`config.mk`:
```
export PLATFORM = ihp-sg13g2
export DESIGN_NAME = scan_mux
export DESIGN_NICKNAME = d
export VERILOG_FILES = /design/src/rtl/scan_mux.sv
export SDC_FILE = /design/constraint.sdc
export NUM_CORES = 1
export LEC_CHECK = 0
export ABC_AREA = 1
export BUFFER_PORTS_ARGS = -buffer_cell sg13g2_buf_2
export CORE_MARGIN = 20
export CORE_UTILIZATION = 40
export CTS_CLUSTER_DIAMETER = 150
export CTS_CLUSTER_SIZE = 5
export DETAILED_ROUTE_END_ITERATION = 12
export HOLD_SLACK_MARGIN = 0.05
export PLACE_DENSITY_LB_ADDON = 0.3
export SLEW_MARGIN = 20
export SYNTH_ARGS = -nofsm -noshare
export SYNTH_HDL_FRONTEND = slang
export SYNTH_SLANG_ARGS = --single-unit
```
`constraint.sdc`:
```
create_clock -name clk -period 3.3 [get_ports clk]
set_clock_uncertainty 0.1 [all_clocks]
set_input_delay 0.33 -clock clk [delete_from_list [all_inputs] [get_ports clk]]
set_output_delay 0.33 -clock clk [all_outputs]
set_load 0.05 [all_outputs]
```
`src/rtl/scan_mux.sv`:
```
// Registered 2**M-to-1 channel mux with MANUAL select and SCAN auto-stepping over enabled channels.
// Optional macro SCAN_MUX_PARITY_EN adds a registered out_parity output.
module scan_mux #(
    parameter int M     = 3,
    parameter int W     = 8,
    parameter int DWELL = 4
) (
    input  logic                 clk,
    input  logic                 reset,
    input  logic                 mode,
    input  logic [M-1:0]         select,
    input  logic [(2**M)*W-1:0]  in,
    input  logic [2**M-1:0]      enable_mask,
    input  logic                 hold,
    output logic [W-1:0]         out,
    output logic [M-1:0]         out_sel,
    output logic                 out_valid,
`ifdef SCAN_MUX_PARITY_EN
    output logic                 out_parity,
`endif
    output logic                 wrap
);

    localparam int N  = 2**M;
    localparam int CW = (DWELL > 1) ? $clog2(DWELL) : 1;

    typedef enum logic {MANUAL, SCAN} state_t;

    state_t          state, state_nxt;
    logic [M-1:0]    ptr, ptr_nxt;
    logic [CW-1:0]   cnt, cnt_nxt;
    logic [M-1:0]    chan;
    logic            chan_vld;
    logic            wrap_nxt;
    logic [W-1:0]    chan_data;

    // first enabled index at base+first, base+first+1, ... modulo N; returns base if none found
    function automatic logic [M-1:0] find_enabled(input logic [N-1:0] mask,
                                                  input logic [M-1:0] base,
                                                  input int first);
        logic [M-1:0] res;
        logic [M-1:0] idx;
        logic         found;
        res   = base;
        found = 1'b0;
        for (int k = 0; k < N; k++) begin
            idx = base + M'(k + first);
            if (!found && mask[idx]) begin
                res   = idx;
                found = 1'b1;
            end
        end
        return res;
    endfunction

    always_comb begin
        state_nxt = mode ? SCAN : MANUAL;
        ptr_nxt   = ptr;
        cnt_nxt   = cnt;
        chan      = select;
        chan_vld  = enable_mask[select];
        wrap_nxt  = 1'b0;
        if (mode && state == MANUAL) begin
            ptr_nxt  = find_enabled(enable_mask, select, 0);
            cnt_nxt  = '0;
            chan     = ptr_nxt;
            chan_vld = enable_mask[ptr_nxt];
        end else if (mode) begin
            chan     = ptr;
            chan_vld = enable_mask[ptr];
            if (enable_mask == '0) begin
                chan_vld = 1'b0;
            end else if (!enable_mask[ptr] || (!hold && cnt == CW'(DWELL - 1))) begin
                // a disabled current channel forces the advance even under hold
                ptr_nxt  = find_enabled(enable_mask, ptr, 1);
                cnt_nxt  = '0;
                chan     = ptr_nxt;
                chan_vld = 1'b1;
                wrap_nxt = (ptr_nxt <= ptr);
            end else if (!hold) begin
                cnt_nxt = cnt + 1'b1;
            end
        end
    end

    assign chan_data = in[32'(chan) * W +: W];

    always_ff @(posedge clk) begin
        if (reset) begin
            state      <= MANUAL;
            ptr        <= '0;
            cnt        <= '0;
            out        <= '0;
            out_sel    <= '0;
            out_valid  <= 1'b0;
            wrap       <= 1'b0;
`ifdef SCAN_MUX_PARITY_EN
            out_parity <= 1'b0;
`endif
        end else begin
            state      <= state_nxt;
            ptr        <= ptr_nxt;
            cnt        <= cnt_nxt;
            out        <= chan_vld ? chan_data : '0;
            out_sel    <= chan;
            out_valid  <= chan_vld;
            wrap       <= wrap_nxt;
`ifdef SCAN_MUX_PARITY_EN
            out_parity <= chan_vld ? ^chan_data : 1'b0;
`endif
        end
    end

endmodule

```
==> out/results.ini <==
[outcome]
status = complete, no violations

[clock_tree]
cts_tree = built
worstSkewPairLatency_ns = 0.19
cts_resized = 0
cts.htree.levels = 2
clockBufferDepth = 2
cts_root_buf = buf_4
cts_hold_buffers = 0
cts.sink_count = 19
cts_made_buffers = 5
clkTransAtPathRegs_ns = 0.04
cts_setup_buffers = 0

[grt]
grt_use_total = 0.07490
overflow = 0
grt_pass1_wl_um = 21000
grt_pass1_vias = 3531
grt_max_degree = 9
antenna_found_initial = 0

[sta]
setup_viol = 0
drv_fanout = 0
worst_pin_slew_ns = 0.2524
fmax_mhz = 358.4
rsz0062_at_grt = no
finalHoldViolCount = 0
finalCritPeriodShare = 0.8455
layout_setup_ws_ns = 0.5098
final_max_slew_viol_count = 0
setup-tns-final_ns = 0
max_slew_margin = 0.8993
period_minus_slack_ns = 2.790

[setup_path]
cp_max_fo = 8
criticalPathCategory = reg2reg
r2r_slack_ns = 0.51
start_kind = flip-flop
cp.required_ns = 3.26
arrival_ns = 2.75
worstSetupEndpointType = flip-flop
r2r_cells = 19

[yosys]
synthDistinctLibCells = 30
netlist_instances = 515
syn_area_per_cell_um2 = 10.15
yosys_warnings = 1
yosysTopAreaCellShare = 0.1781
ys_seq_elements = 19
ys_seq_area_frac = 0.1781
synth.area.top_cells = dfrbpq_1 18%, nand3_1 18%, nand2_1 17%
yosysTopAreaCell = dfrbpq_1
syn_area_um2 = 5225

[power_and_ir_drop]
seqPwrFrac = 0.353
leakagePower_uw = 0.4146
p_int_uw = 606.4
pwr-share-comb = 0.534
finalPower_uw = 1002
clock_power_share = 0.113
swShare = 0.3943
peakVddDrop_uv = 1654
powerDensity_nw_per_um2 = 166.1
net-switching-power_uw = 395.1

[final_layout]
fillers = 859
drive_gt1_frac = 0.2016
final_area_um2 = 6031
multi_input_area_um2 = 3466
area_growth_pct = 15.42
diodes = 0
fin_util = 0.4836
regArea_um2 = 930.8
final_net_count = 710

[route]
vias_per_cell = 5.397
antenna_left = 0
wl_per_cell_um = 20.46
drtIter0Drc = 208
drcViolationCount = 0
drt_wl_total_um = 12890
num_vias = 3400
drt_pre_antenna_iters = 4

[placement]
io_buffers = 91
hpwl_um = 11000
place.gp.congestion = 0.6007
dp_slack_ns = 0.4024
place_area_um2 = 5953

[floorplanning]
die_w_um = 154.3
die-area_um2 = 23810
die_y_um = 154.3
start_util = 0.4190
core_area_um2 = 12470
rows = 29
boundaryPins = 92
tap_cells = 0

[hold_path]
hold_class = reg2reg
holdPathStages = 2

[run]
maxCapViolations = 0

[worst paths after layout]
kind,from,to
min,cnt[1],cnt[1]
min reg2reg,cnt[1],cnt[1]
max,ptr[1],out[0]
max reg2reg,ptr[1],out[0]
[power groups by stage]
stage	sequential (uW)	clock, uW	combinational [uW]
after detailed placement	358	0	530
final	354	113	535
after global placement	358	0	518
after global routing	356	127	598
after floorplan	384	0	405
after CTS	354	117	532
[synth_stat cells (all sizes together)]
master	instances
nand2	131
nand3	101
inv	76
nor2	44
nand2b	35
a21oi	28
buf	24
dfrbpq	19
o21ai	15
nor2b	11
xnor2	10
and2	6
a22oi	3
nor3	3
nand3b	2
nor4	2
or2	2
and4	1
tiehi	1
xor2	1
[worst max-delay path, cell delays in order (launching register included)]
cell,delay [ns]
dfrbpq_1,0.25
buf_1,0.20
xor2_1,0.22
nand2_1,0.14
nand3_1,0.09
nand2_2,0.07
nor2_2,0.08
nand3_1,0.16
nor2_2,0.13
nand2_2,0.10
nand2_2,0.06
nand2_1,0.07
xnor2_1,0.13
a21oi_2,0.19
buf_1,0.17
buf_1,0.19
nand3_1,0.11
nand3_1,0.06
nand2_1,0.06
nor2b_1,0.08
[metrics by stage]
step / instances / hold slack (ns)
after global placement: 624 / 0.1843
after global routing: 630 / 0.2553
after detailed placement: 624 / 0.2210
after floorplan: 533 / 0.1725
after CTS: 630 / 0.2362
final: 630 / 0.2286
[registers in the layout, indices dropped and copies added, names as in the netlist]
name	flops
cnt	2
out	8
out_sel	3
out_valid	1
ptr	3
state	1
wrap	1
[per-layer routing]
layer   vias to the layer above  wire [um]  GRT usage  part of all wire
Metal1                     1848          -          -                 -
Metal2                     1481       7004     0.1958              0.54
Metal3                       71       5469     0.1123              0.42
Metal4                        0        416   0.001929             0.032
Metal5                        -          0          0                 0
[logic make-up after synthesis]
| family | Yosys count | synth area share |
|---|---|---|
| other cells | 1 | 0.001389 |
| flops | 19 | 0.1781 |
| simple gates | 338 | 0.5486 |
| xor+xnor | 11 | 0.03056 |
| compound gates | 46 | 0.08401 |
| buf+inv | 100 | 0.1573 |
[placed cells by master, fill, tap and decap left out, types with 12 or more instances in the layout]
master | Yosys | layout
o21ai_1 | 15 | 15
dfrbpq_1 | 19 | 19
nand2b_1 | 29 | 29
buf_1 | 1 | 24
nand2_1 | 119 | 119
tiehi | 1 | 19
buf_2 | 6 | 91
a21oi_1 | 25 | 25
inv_1 | 73 | 74
nand2_2 | 12 | 12
nor2_1 | 38 | 38
nand3_1 | 101 | 101
[cell type report]
| cell class | count | area share |
|---|---|---|
| clock buffers | 5 | 0.01203 |
| clock inverters | 1 | 0.0009025 |
| inverters | 76 | 0.06949 |
| multi-input cells | 395 | 0.5746 |
| flip-flops and latches | 19 | 0.1543 |
| tie cells | 19 | 0.02286 |
| repair buffers | 115 | 0.1658 |
Power figures use the tool's default switching activity.
